`src/rtl/pcie_pkg.sv`:
```
// Shared symbol codes, deframer state encoding and FIFO entry layout.
// No logic; no latency or backpressure of its own.
package pcie_pkg;

    localparam logic [7:0] SYM_STP = 8'hFB;
    localparam logic [7:0] SYM_END = 8'hFD;
    localparam logic [7:0] SYM_EDB = 8'hFE;
    localparam logic [7:0] SYM_COM = 8'hBC;
    localparam logic [7:0] SYM_IDL = 8'h7C;

    typedef enum logic [1:0] {
        ST_IDLE    = 2'd0,
        ST_PAYLOAD = 2'd1,
        ST_DROP    = 2'd2
    } state_t;

    typedef struct packed {
        logic       last;
        logic [7:0] dat;
    } fifo_entry_t;

endpackage

```
`src/rtl/pcie_rx_commit_fifo.sv`:
```
// Commit/rollback FIFO: writes land at a speculative pointer, become readable only on commit.
// Commit visible at head one cycle after the edge; reader stalls by holding rd_en low.
module pcie_rx_commit_fifo
    import pcie_pkg::*;
#(
    parameter int DEPTH = 16
) (
    input  logic        clk,
    input  logic        rst,
    input  logic        wr_en,
    input  fifo_entry_t wr_dat,
    input  logic        commit,
    input  logic        rollback,
    input  logic        rd_en,
    output fifo_entry_t rd_dat,
    output logic        rd_vld,
    output logic        full
);

    localparam int AW = $clog2(DEPTH);
    localparam int PW = AW + 1;

    fifo_entry_t         mem_q [DEPTH];
    logic [PW-1:0]       wp_q, wp_d;
    logic [PW-1:0]       spec_wp_q, spec_wp_d;
    logic [PW-1:0]       rp_q, rp_d;

    assign rd_vld = (rp_q != wp_q);
    assign rd_dat = mem_q[rp_q[AW-1:0]];
    // Wrap bits differ with equal addresses: speculative writes have caught up with the reader.
    assign full   = (spec_wp_q[AW] != rp_q[AW]) && (spec_wp_q[AW-1:0] == rp_q[AW-1:0]);

    always_comb begin
        spec_wp_d = spec_wp_q;
        wp_d      = wp_q;
        rp_d      = rp_q;
        if (wr_en) begin
            spec_wp_d = spec_wp_q + PW'(1);
        end
        if (rollback) begin
            spec_wp_d = wp_q;
        end
        if (commit) begin
            wp_d = spec_wp_d;
        end
        if (rd_en && rd_vld) begin
            rp_d = rp_q + PW'(1);
        end
    end

    always_ff @(posedge clk) begin
        if (rst) begin
            wp_q      <= '0;
            spec_wp_q <= '0;
            rp_q      <= '0;
        end else begin
            wp_q      <= wp_d;
            spec_wp_q <= spec_wp_d;
            rp_q      <= rp_d;
        end
    end

    always_ff @(posedge clk) begin
        if (wr_en) begin
            mem_q[spec_wp_q[AW-1:0]] <= wr_dat;
        end
    end

endmodule

```
`src/rtl/pcie_rx_deframer.sv`:
```
// Strips STP/END framing from the PHY byte stream and releases only whole good packets to the DLL.
// First byte visible the cycle after END is taken; READY_IN low holds the head byte stable.
module pcie_rx_deframer
    import pcie_pkg::*;
#(
    parameter int DEPTH   = 16,
    parameter int MAX_LEN = 12
) (
    input  logic       CLK0,
    input  logic       RESET,
    input  logic [7:0] DATA_IN,
    input  logic       K_IN,
    input  logic       VALID_IN,
    output logic [7:0] DATA_OUT,
    output logic       LAST_OUT,
    output logic       VALID_OUT,
    input  logic       READY_IN,
    output logic       ERROR_FRAME,
    output logic [7:0] PKT_COUNT
);

    localparam int LW = $clog2(MAX_LEN + 1);

    state_t      state_q, state_d;
    logic [LW-1:0] len_q, len_d;
    logic        stg_vld_q, stg_vld_d;
    logic [7:0]  stg_dat_q, stg_dat_d;
    logic        err_q, err_d;
    logic [7:0]  cnt_q, cnt_d;

    logic        wr_en;
    fifo_entry_t wr_dat;
    logic        commit;
    logic        rollback;
    logic        full;
    logic        rd_vld;
    fifo_entry_t rd_dat;

    pcie_rx_commit_fifo #(
        .DEPTH (DEPTH)
    ) u_fifo (
        .clk      (CLK0),
        .rst      (RESET),
        .wr_en    (wr_en),
        .wr_dat   (wr_dat),
        .commit   (commit),
        .rollback (rollback),
        .rd_en    (READY_IN),
        .rd_dat   (rd_dat),
        .rd_vld   (rd_vld),
        .full     (full)
    );

    assign VALID_OUT   = rd_vld;
    assign DATA_OUT    = rd_vld ? rd_dat.dat  : 8'h00;
    assign LAST_OUT    = rd_vld ? rd_dat.last : 1'b0;
    assign ERROR_FRAME = err_q;
    assign PKT_COUNT   = cnt_q;

    // The newest payload byte waits in the staging register so END can tag it as last.
    always_comb begin
        state_d   = state_q;
        len_d     = len_q;
        stg_vld_d = stg_vld_q;
        stg_dat_d = stg_dat_q;
        err_d     = 1'b0;
        cnt_d     = cnt_q;
        wr_en     = 1'b0;
        wr_dat    = '0;
        commit    = 1'b0;
        rollback  = 1'b0;

        if (VALID_IN) begin
            case (state_q)
                ST_IDLE: begin
                    if (K_IN) begin
                        if (DATA_IN == SYM_STP) begin
                            state_d   = ST_PAYLOAD;
                            len_d     = '0;
                            stg_vld_d = 1'b0;
                        end else if (DATA_IN != SYM_COM && DATA_IN != SYM_IDL) begin
                            err_d = 1'b1;
                        end
                    end
                end
                ST_PAYLOAD: begin
                    if (!K_IN) begin
                        if (len_q == LW'(MAX_LEN) || (stg_vld_q && full)) begin
                            err_d     = 1'b1;
                            rollback  = 1'b1;
                            stg_vld_d = 1'b0;
                            state_d   = ST_DROP;
                        end else begin
                            if (stg_vld_q) begin
                                wr_en  = 1'b1;
                                wr_dat = '{last: 1'b0, dat: stg_dat_q};
                            end
                            stg_vld_d = 1'b1;
                            stg_dat_d = DATA_IN;
                            len_d     = len_q + LW'(1);
                        end
                    end else if (DATA_IN == SYM_END) begin
                        state_d   = ST_IDLE;
                        stg_vld_d = 1'b0;
                        if (!stg_vld_q) begin
                            err_d = 1'b1;
                        end else if (full) begin
                            err_d    = 1'b1;
                            rollback = 1'b1;
                        end else begin
                            wr_en  = 1'b1;
                            wr_dat = '{last: 1'b1, dat: stg_dat_q};
                            commit = 1'b1;
                            cnt_d  = cnt_q + 8'd1;
                        end
                    end else if (DATA_IN == SYM_EDB) begin
                        rollback  = 1'b1;
                        stg_vld_d = 1'b0;
                        state_d   = ST_IDLE;
                    end else if (DATA_IN == SYM_STP) begin
                        err_d     = 1'b1;
                        rollback  = 1'b1;
                        stg_vld_d = 1'b0;
                        len_d     = '0;
                    end else begin
                        err_d     = 1'b1;
                        rollback  = 1'b1;
                        stg_vld_d = 1'b0;
                        state_d   = ST_DROP;
                    end
                end
                ST_DROP: begin
                    if (K_IN) begin
                        if (DATA_IN == SYM_END || DATA_IN == SYM_EDB) begin
                            state_d = ST_IDLE;
                        end else if (DATA_IN == SYM_STP) begin
                            state_d   = ST_PAYLOAD;
                            len_d     = '0;
                            stg_vld_d = 1'b0;
                        end
                    end
                end
                default: begin
                    state_d = ST_IDLE;
                end
            endcase
        end
    end

    always_ff @(posedge CLK0) begin
        if (RESET) begin
            state_q   <= ST_IDLE;
            len_q     <= '0;
            stg_vld_q <= 1'b0;
            stg_dat_q <= 8'h00;
            err_q     <= 1'b0;
            cnt_q     <= 8'h00;
        end else begin
            state_q   <= state_d;
            len_q     <= len_d;
            stg_vld_q <= stg_vld_d;
            stg_dat_q <= stg_dat_d;
            err_q     <= err_d;
            cnt_q     <= cnt_d;
        end
    end

endmodule

```
`config.mk`:
```
export PLATFORM = asap7
export DESIGN_NAME = pcie_rx_deframer
export DESIGN_NICKNAME = d
export VERILOG_FILES = /design/src/rtl/pcie_pkg.sv /design/src/rtl/pcie_rx_commit_fifo.sv /design/src/rtl/pcie_rx_deframer.sv
export SDC_FILE = /design/constraint.sdc
export NUM_CORES = 1
export LEC_CHECK = 0
export ABC_AREA = 1
export BUFFER_PORTS_ARGS = -buffer_cell BUFx2_ASAP7_75t_R
export CELL_PAD_IN_SITES_DETAIL_PLACEMENT = 0
export CELL_PAD_IN_SITES_GLOBAL_PLACEMENT = 2
export CORE_AREA = 2 2 20.5 34.5
export CORNER = WC
export CTS_BUF_LIST = BUFx4_ASAP7_75t_R
export CTS_CLUSTER_SIZE = 25
export DETAILED_ROUTE_END_ITERATION = 10
export DIE_AREA = 0 0 22.5 36.5
export GPL_TIMING_DRIVEN = 0
export HOLD_SLACK_MARGIN = 2.0
export PLACE_DENSITY_LB_ADDON = 0.1
export SLEW_MARGIN = 20
export SYNTH_ARGS = -nofsm -noshare
export SYNTH_HDL_FRONTEND = slang
export SYNTH_SLANG_ARGS = --single-unit
```
`constraint.sdc`:
```
# times in ps, capacitances in fF
create_clock -name CLK0 -period 1570 [get_ports CLK0]
set_input_delay 235.5 -clock CLK0 [delete_from_list [all_inputs] [get_ports CLK0]]
set_output_delay 235.5 -clock CLK0 [all_outputs]
set_load 0.5 [all_outputs]
```
==> results.yml, run 1 <==
run_status:
  status: "finished clean"
synth:
  ys_top_cells_by_area: "DFFHQNx1 37%, AO21x1 13%, OAI21x1 12%"
  syn_area_per_cell_um2: 0.1230
  synthFlopType: "DFFHQNx1"
  netlist_area_um2: 147.7
  postSynthCellCount: 1201
  ys_ff_latch: 187
  yosysWarnings: 1
  synth_cell_types: 27
  async_flop_share: 0
  synth_top_cell_area_share: 0.3691
  synth_seq_area_share: 0.3691
  yosys-top-cells-count: "227 x AO21x1, 187 x DFFHQNx1, 152 x OAI21x1"
  synth_area_leader_cell: "DFFHQNx1"
  yosysMostFrequentCell: "AO21x1"
  syn-num-nets: 1214
cells_and_area:
  postLayoutCellArea_um2: 159.8
  nNetsFinal: 1264
  finalCoreUtilization: 0.2700
  nFillCells: 2857
  drive_above_1_share: 0.2043
  area_growth_syn_to_layout_pct: 8.142
  antenna_cells: 0
floorplanning:
  io_pins: 32
  die_h_um: 36.50
  std_cell_rows: 119
  die_area_um2: 821.3
  start_util: 0.2497
  design.core.area_um2: 591.6
  die-width_um: 22.50
cts:
  cts.sinks: 187
  cts_resized: 0
  cts.reportedPaths.clkPinSlew_ps: 50
  clockRootBuffer: "BUFx4"
  cts_setup_buffers: 0
  cts_buffer_depth: 2
  ctsHoldBuffers: 0
  numCtsBuffers: 17
  worstSkewPairLatency_ps: 124
  cts-htree-levels: 4
  cts_tree: "done"
placement:
  place_area_um2: 156.9
  io_buffers: 31
  dp_hpwl_mm: 3.708
  place.gp.congestion: 0.5691
critical_path:
  crit_path_start_kind: "flip-flop"
  crit_chain: "BUFx2 > INVx1 > BUFx2 > AO21x1 > AO21x1 > AO21x1 > AO21x1 > AOI21x1 > BUFx2"
  crit_type: "flip-flop to output pin"
  critPathMaxStageDelay_ps: 85
  slowest_stage: "INVx1"
  rrSetupSlack_ps: 934
  r2r-start: "u_fifo.rp_q[2]$_SDFFE_PP0P_"
  timing.rr.end: "u_fifo.mem_q[12][8]$_DFFE_PP_"
  cp_max_fo: 10
  worstPathRequired_ps: 1335
  reg2regPathDepth: 8
  path_common_cell: "AO21x1"
  endpoint_kind: "output pin"
  arrival_ps: 676
sta:
  skew_ps: 11.08
  clock.fmax_ghz: 1.097
  fin_crit_ps: 911.8
  hold-worst-slack_ps: 74.49
  finalHoldViolCount: 0
  rsz0062_at_grt: "false"
  setup_viol: 0
  final_max_slew_viol_count: 0
  worstMarginPinSlew_ps: 241.2
  setup_tns_ps: 0
  max_slew_margin: 0.2463
  post-route-period-util: 0.5808
global_routing:
  first_global_vias: 9717
  grt_pass1_wl_mm: 6.710
  overflow: 0
  grt_max_degree: 17
  grt_usage: 0.07013
worst_hold_path:
  min_from: "stg_dat_q[5]$_SDFFE_PP0P_"
  min_to: "u_fifo.mem_q[15][5]$_DFFE_PP_"
  hold_depth: 1
  min_path_type: "flip-flop to flip-flop"
power:
  ir_worst_vdd_v: 0.0003414
  power_density_nw_per_um2: 1148
  p_leak_nw: 2153
  power.total_uw: 183.4
drt:
  vias: 10539
  antenna_left: 0
  drt_iter0_markers: 151
  firstDrtPassIters: 3
  drcViolationCount: 0
  viasPerCell: 7.021
  wl_per_cell_um: 3.199
  routed_wl_mm: 4.802
run:
  maxCapViolCount: 0
worst max-delay path: cells and delay by family (launching register included):
family	cells	cell delay [ps]
buf+inv	4	264
compound gates	5	188
flops	1	82
sequential cells by signal (all words and copies together) (netlist names), named ones only:
register and count:
state_q 2, u_fifo.rp_q 5, u_fifo.spec_wp_q 5, stg_vld_q 1, u_fifo.mem_q 144, u_fifo.wp_q 5
len_q 4, stg_dat_q 8, PKT_COUNT 8, ERROR_FRAME 1
layout by cell type (no fill, tap or decap), drive strengths merged:
master	count
AO21	227
DFFHQN	187
OAI21	152
INV	137
BUF	130
NAND2	123
OR3	83
OA21	69
NOR2	45
AOI21	37
AND2	17
XOR2	15
AND3	12
NAND3	7
AOI211	7
XNOR2	5
OR4	4
NOR3	3
AND4	3
how the worst max path moves through the flow:
| stage | startpoint | slack [ps] | to | depth (start not counted) |
|---|---|---|---|---|
| after floorplan | DATA_IN[7] | 922 | u_fifo.mem_q[11][6]$_DFFE_PP_ | 10 |
| after detailed placement | DATA_IN[7] | 794 | u_fifo.mem_q[11][7]$_DFFE_PP_ | 11 |
| after global routing | flip-flop | 620 | DATA_OUT[0] | 9 |
| final | flip-flop | 658 | DATA_OUT[3] | 9 |
| after global placement | flip-flop | 790 | DATA_OUT[4] | 9 |
| after CTS | flip-flop | 646 | DATA_OUT[4] | 9 |
metrics by stage:
step | setup slack [ps] | instances
CTS | 645.9 | 1501
floorplan | 922.0 | 1201
detailed placement | 794.3 | 1470
finish | 658.2 | 1501
global route | 620.2 | 1501
global placement | 790.3 | 1470
final cells by class:
type,count,area (um2),share of cell area
Clock inverter,13,0.9914,0.006206
Tap cell,238,6.940,0.04344
Inverter,124,5.468,0.03422
Buffer,81,7.057,0.04417
Sequential cell,187,54.53,0.3413
Timing Repair Buffer,31,2.260,0.01415
Multi-Input combinational cell,809,80.67,0.5050
Clock buffer,18,1.837,0.01150
cell families (layout without fill, tap and decap cells):
| family | Yosys count | after routing | synth area share |
|---|---|---|---|
| AOI/OAI and AO/OA | 492 | 492 | 0.3396 |
| buffers and inverters | 205 | 267 | 0.08478 |
| xor gates and xnor gates | 20 | 20 | 0.02181 |
| and+or+nand+nor | 297 | 297 | 0.1847 |
| DFF | 187 | 187 | 0.3691 |
power by group:
part	total (mW)	switching (mW)	internal, mW
Combinational	0.00995	0.00473	0.00366
Clock	0.0608	0.0417	0.0190
Sequential	0.113	0.000614	0.112
Total	0.183	0.0471	0.134
metal layers:
layer  wire [um]  global-route usage  share of wire  vias up
M5            57             0.01237          0.012        0
M7             0                   0              0        -
M6             0                   0              0        0
M4           148             0.01289          0.031       39
M1             -                   -              -     4125
M2          1695              0.1289           0.35     6132
M3          2900              0.1774           0.60      243
Power figures use the tool's default switching activity.
==> inputs of run 2 (changes only) <==
==> constraint.sdc (replaced) <==
# times in ps, capacitances in fF
create_clock -name CLK0 -period 750 [get_ports CLK0]
set_input_delay 112.5 -clock CLK0 [delete_from_list [all_inputs] [get_ports CLK0]]
set_output_delay 112.5 -clock CLK0 [all_outputs]
set_load 0.5 [all_outputs]
==> run 2 against run 1 <==
  * Setup slack worse by 620 ps
  * Clock power is 110% higher
  * Sequential share of layout area hardly changed
  * Register-to-register slack worse by 820 ps
  * Combinational power is 92% higher
  * Worst hold slack worse by 48 ps
  * Die area stayed put
  * Largest cell class unchanged
==> results.yml, run 2 (synthesis gave the netlist of run 1 again) <==
sta:
  clock.fmax_ghz: 1.403
  rsz0062_at_grt: "false"
  max_slew_margin: 0.2310
  skew_ps: 11.32
  setup_viol: 0
  worstMarginPinSlew_ps: 246.1
  fin_crit_ps: 713.0
  post-route-period-util: 0.9506
  finalHoldViolCount: 0
  setup_tns_ps: 0
  final_max_slew_viol_count: 0
global_routing:
  grt_max_degree: 17
  overflow: 0
  grt_pass1_wl_mm: 6.710
  first_global_vias: 9717
  grt_usage: 0.07013
floorplanning:
  design.core.area_um2: 591.6
  die_area_um2: 821.3
  die_h_um: 36.50
  std_cell_rows: 119
  start_util: 0.2497
  io_pins: 32
  die-width_um: 22.50
power:
  power_density_nw_per_um2: 2387
  combPwrFrac: 0.050
  p_leak_nw: 2160
  power_switching_uw: 98.64
  netSwitchingFraction: 0.2585
  p_int_uw: 280.8
  power.share.sequential: 0.616
  ir_worst_vdd_v: 0.0007147
  clock_power_share: 0.333
run_status:
  status: "finished clean"
critical_path:
  crit_type: "flip-flop to output pin"
  endpoint_kind: "output pin"
  worstPathRequired_ps: 638
  rrSetupSlack_ps: 114
  crit_path_start_kind: "flip-flop"
  arrival_ps: 600
  cp_max_fo: 10
cts:
  clockRootBuffer: "BUFx4"
  cts.reportedPaths.clkPinSlew_ps: 51
  cts.sinks: 187
  numCtsBuffers: 17
  cts_resized: 5
  ctsHoldBuffers: 0
  cts-htree-levels: 4
  cts_setup_buffers: 0
  cts_buffer_depth: 2
  cts_tree: "done"
  worstSkewPairLatency_ps: 124
placement:
  dp_hpwl_mm: 3.708
  place.gp.congestion: 0.5691
  io_buffers: 31
run:
  maxCapViolCount: 0
worst_hold_path:
  min_path_type: "input port to flip-flop"
drt:
  viasPerCell: 7.062
  routed_wl_mm: 4.810
  drt_iter0_markers: 160
  vias: 10600
  firstDrtPassIters: 3
  antenna_left: 0
  drcViolationCount: 0
  wl_per_cell_um: 3.205
cells_and_area:
  nNetsFinal: 1264
  nFillCells: 2856
  layout_commonest_cell: "AO21x1"
  finalCoreUtilization: 0.2702
  area_growth_syn_to_layout_pct: 8.221
  layout_common_cells: "227 x AO21x1, 187 x DFFHQNx1, 152 x OAI21x1, 120 x INVx1, 116 x NAND2x1"
  antenna_cells: 0
  largest_reg_flops: 144
  drive_above_1_share: 0.2059
## run 2: cell types whose count changed in the layout (fill, tap and decap cells not counted)
cell | before | now
BUFx3 | 11 | 13
INVx1 | 122 | 120
INVx4 | 0 | 2
BUFx2 | 89 | 87
## run 2: metrics by stage
step / total power, mW / cell area, um2 / instances / hold WS (ps) / setup WS [ps]
4_1_cts: 0.3855 / 159.8 / 1501 / 15.36 / 5.793
3_5_place_dp: 0.2649 / 156.9 / 1470 / 84.47 / 97.30
6_report: 0.3816 / 159.9 / 1501 / 26.78 / 37.03
3_3_place_gp: 0.2649 / 156.9 / 1470 / 85.09 / 93.26
5_1_grt: 0.3931 / 159.9 / 1501 / 6.891 / 2.784
2_1_floorplan: 0.2606 / 147.7 / 1201 / 80.02 / 225.0
## run 2: per-layer routing
layer / part of all wire / global-route usage / up-vias / routed length (um)
M5: 0.012 / 0.01237 / 0 / 56
M7: 0 / 0 / - / 0
M3: 0.60 / 0.1774 / 264 / 2904
M4: 0.031 / 0.01289 / 37 / 148
M1: - / - / 4125 / -
M6: 0 / 0 / 0 / 0
M2: 0.35 / 0.1289 / 6174 / 1700
## run 2: final cells by class
cell class                 count  area (um2)  share of cell area
timing repair buffer          31       2.260             0.01414
buffer                        81       7.086             0.04432
clock buffer                  18       1.837             0.01149
sequential                   187       54.53              0.3411
tap                          238       6.940             0.04341
multi-input combinational    809       80.67              0.5046
clock inverter                13      0.9914            0.006202
inverter                     124       5.555             0.03475
## run 2: power by group through the flow
stage               logic (mW)  registers [mW]  clock network (mW)
CTS                     0.0194           0.235               0.131
floorplan               0.0153           0.245                   0
global route            0.0201           0.235               0.138
global placement        0.0194           0.246                   0
finish                  0.0191           0.235               0.127
detailed placement      0.0193           0.246                   0
## run 2: path summary, 6_finish.rpt
check,from,endpoint,depth (start not counted)
max reg2reg,u_fifo.rp_q[2]$_SDFFE_PP0P_,u_fifo.mem_q[12][8]$_DFFE_PP_,8
min reg2reg,stg_dat_q[5]$_SDFFE_PP0P_,u_fifo.mem_q[15][5]$_DFFE_PP_,1
min,DATA_IN[6],stg_dat_q[6]$_SDFFE_PP0P_,3
max,flip-flop,DATA_OUT[4],9
## run 2: worst max-delay path, cell delays in order, from the launching register on
cell	delay (ps)
DFFHQNx1	83
BUFx3	54
INVx4	38
BUFx2	60
AO21x1	43
AO21x1	43
AO21x1	43
AO21x1	36
AOI21x1	19
BUFx2	38
==> inputs of run 3 (changes only) <==
--- a/config.mk
+++ b/config.mk
@@ -9,12 +9,12 @@
 export BUFFER_PORTS_ARGS = -buffer_cell BUFx2_ASAP7_75t_R
 export CELL_PAD_IN_SITES_DETAIL_PLACEMENT = 0
 export CELL_PAD_IN_SITES_GLOBAL_PLACEMENT = 2
-export CORE_AREA = 2 2 20.5 34.5
+export CORE_AREA = 2 2 17.1 28.4
 export CORNER = WC
 export CTS_BUF_LIST = BUFx4_ASAP7_75t_R
 export CTS_CLUSTER_SIZE = 25
 export DETAILED_ROUTE_END_ITERATION = 10
-export DIE_AREA = 0 0 22.5 36.5
+export DIE_AREA = 0 0 19.1 30.4
 export GPL_TIMING_DRIVEN = 0
 export HOLD_SLACK_MARGIN = 2.0
 export PLACE_DENSITY_LB_ADDON = 0.1
==> run 3 against run 2 <==
  * Die area decreased by 29%
  * Global-route usage increased by 1.5 points
  * Sequential power about the same
  * Combinational power decreased by 2%
  * Core utilization increased by 13 points
  * Sequential cell count unchanged
  * Design area decreased by 0.54%
  * Via count decreased by 1.1%
  * Critical path type unchanged
  * Non-clock buffer count unchanged
  * First-iteration DRC count increased by 14%
  * Total power increased by 1.1%
==> results.yml, run 3 (synthesis gave the netlist of run 1 again) <==
critical_path:
  cp_max_fo: 10
  worstPathRequired_ps: 638
  arrival_ps: 599
  path_common_cell: "BUFx2"
  slowest_stage: "DFFHQNx1"
  crit_chain: "BUFx2 > INVx2 > BUFx2 > OA21x2 > OA21x2 > OR3x1 > AO21x1 > AOI21x1 > BUFx2"
  critPathMaxStageDelay_ps: 80
  crit_path_start_kind: "flip-flop"
  crit_type: "flip-flop to output pin"
  endpoint_kind: "output pin"
placement:
  dp_hpwl_mm: 3.123
  place.gp.congestion: 0.5974
  io_buffers: 31
  placed_cells: 1426
cts:
  cts.reportedPaths.clkPinSlew_ps: 46
  cts.sinks: 187
  cts-htree-levels: 4
  worstSkewPairLatency_ps: 123
  cts_tree: "done"
  ctsHoldBuffers: 0
  cts_buffer_depth: 2
  numCtsBuffers: 17
  clockRootBuffer: "BUFx4"
  cts_setup_buffers: 0
drt:
  firstDrtPassIters: 4
  wl_per_cell_um: 2.820
  viasPerCell: 7.191
  vias: 10484
  drt_iter0_markers: 182
  antenna_left: 0
  drcViolationCount: 0
  routed_wl_mm: 4.112
floorplanning:
  std_cell_rows: 97
  die_h_um: 30.40
  io_pins: 32
  die_area_um2: 580.6
  start_util: 0.3757
  die-width_um: 19.10
  design.core.area_um2: 393.2
power:
  ir_worst_vdd_v: 0.001095
  p_leak_nw: 2162
  power_density_nw_per_um2: 2427
  power.total_uw: 385.9
sta:
  worstMarginPinSlew_ps: 230.7
  final_max_slew_viol_count: 0
  setup_tns_ps: 0
  finalHoldViolCount: 0
  skew_ps: 11.28
  max_slew_margin: 0.2791
  setup_viol: 0
  fin_crit_ps: 711.3
  rsz0062_at_grt: "false"
  post-route-period-util: 0.9484
  clock.fmax_ghz: 1.406
run_status:
  status: "finished clean"
cells_and_area:
  largest_reg_flops: 144
  antenna_cells: 0
  finalCoreUtilization: 0.4044
  layout.cells.non_filler: 1458
  drive_above_1_share: 0.2065
  nNetsFinal: 1264
  layout_common_cells: "227 x AO21x1, 187 x DFFHQNx1, 152 x OAI21x1, 120 x INVx1, 116 x NAND2x1"
  area_growth_syn_to_layout_pct: 7.639
  layout_commonest_cell: "AO21x1"
global_routing:
  overflow: 0
  grt_pass1_wl_mm: 5.957
  grt_max_degree: 17
  first_global_vias: 9575
  grt_usage: 0.08493
worst_hold_path:
  min_path_type: "input port to flip-flop"
run:
  maxCapViolCount: 0
-- run 3: cell count changes in the layout (fill, tap and decap cells not counted) --
cell          delta
BUFx4            +1
BUFx3            -2
BUFx2            +2
INVx6            +2
INVx4            -1
INVx2            -2
CKINVDCx5p33     +1
-- run 3: stage by stage --
step                      instance area [um2]  setup WS [ps]  hold slack (ps)
after floorplan                         147.7          225.0            80.02
after global placement                  155.6          108.8            84.65
after detailed placement                155.6          111.4            84.41
after CTS                               159.0          17.66            19.93
after global routing                    159.0          1.969            12.87
final                                   159.0          38.69            26.81
-- run 3: layout make-up --
cell class	count	area, um2
repair buffers	31	2.260
plain buffers	81	7.057
inverters	124	5.511
multi-input cells	809	80.67
fillers	2114	234.2
clock inverters	13	1.385
flip-flops and latches	187	54.53
well taps	194	5.657
clock buffers	19	1.939
-- run 3: per-layer routing --
| layer | GRT usage | part of all wire | wire length [um] |
|---|---|---|---|
| M2 | 0.1606 | 0.35 | 1437 |
| M3 | 0.2116 | 0.59 | 2441 |
| M4 | 0.01581 | 0.045 | 185 |
| M5 | 0.01372 | 0.012 | 48 |
| M6 | 0 | 0 | 0 |
| M7 | 0 | 0 | 0 |
-- run 3: path summary, 6_finish.rpt --
check	cells past startpoint	startpoint	slack (ps)	end
worst max-delay path	9	flip-flop	39	DATA_OUT[2]
worst min-delay path	3	DATA_IN[5]	27	stg_dat_q[5]$_SDFFE_PP0P_
worst max register to register	8	u_fifo.spec_wp_q[1]$_SDFF_PP0_	120	u_fifo.mem_q[12][8]$_DFFE_PP_
worst min register to register	1	stg_dat_q[1]$_SDFFE_PP0P_	79	u_fifo.mem_q[15][1]$_DFFE_PP_
-- run 3: critical path, delay by kind of cell, from the launching register on --
kind | cells | cell delay (ps)
compound gates | 4 | 134
buf+inv | 4 | 202
flops | 1 | 80
simple gates | 1 | 56
-- run 3: repair_timing --
action | 4_1_cts | 5_1_grt
resized for setup | 2 | 1
gates cloned | 0 | 0
setup endpoints to repair | 6 | 1
-- run 3: report_power, final --
group          switching (mW)  internal (mW)  leakage (nW)
combinational         0.00949        0.00765          1570
clock                  0.0885         0.0434          50.6
sequential            0.00130          0.233           537
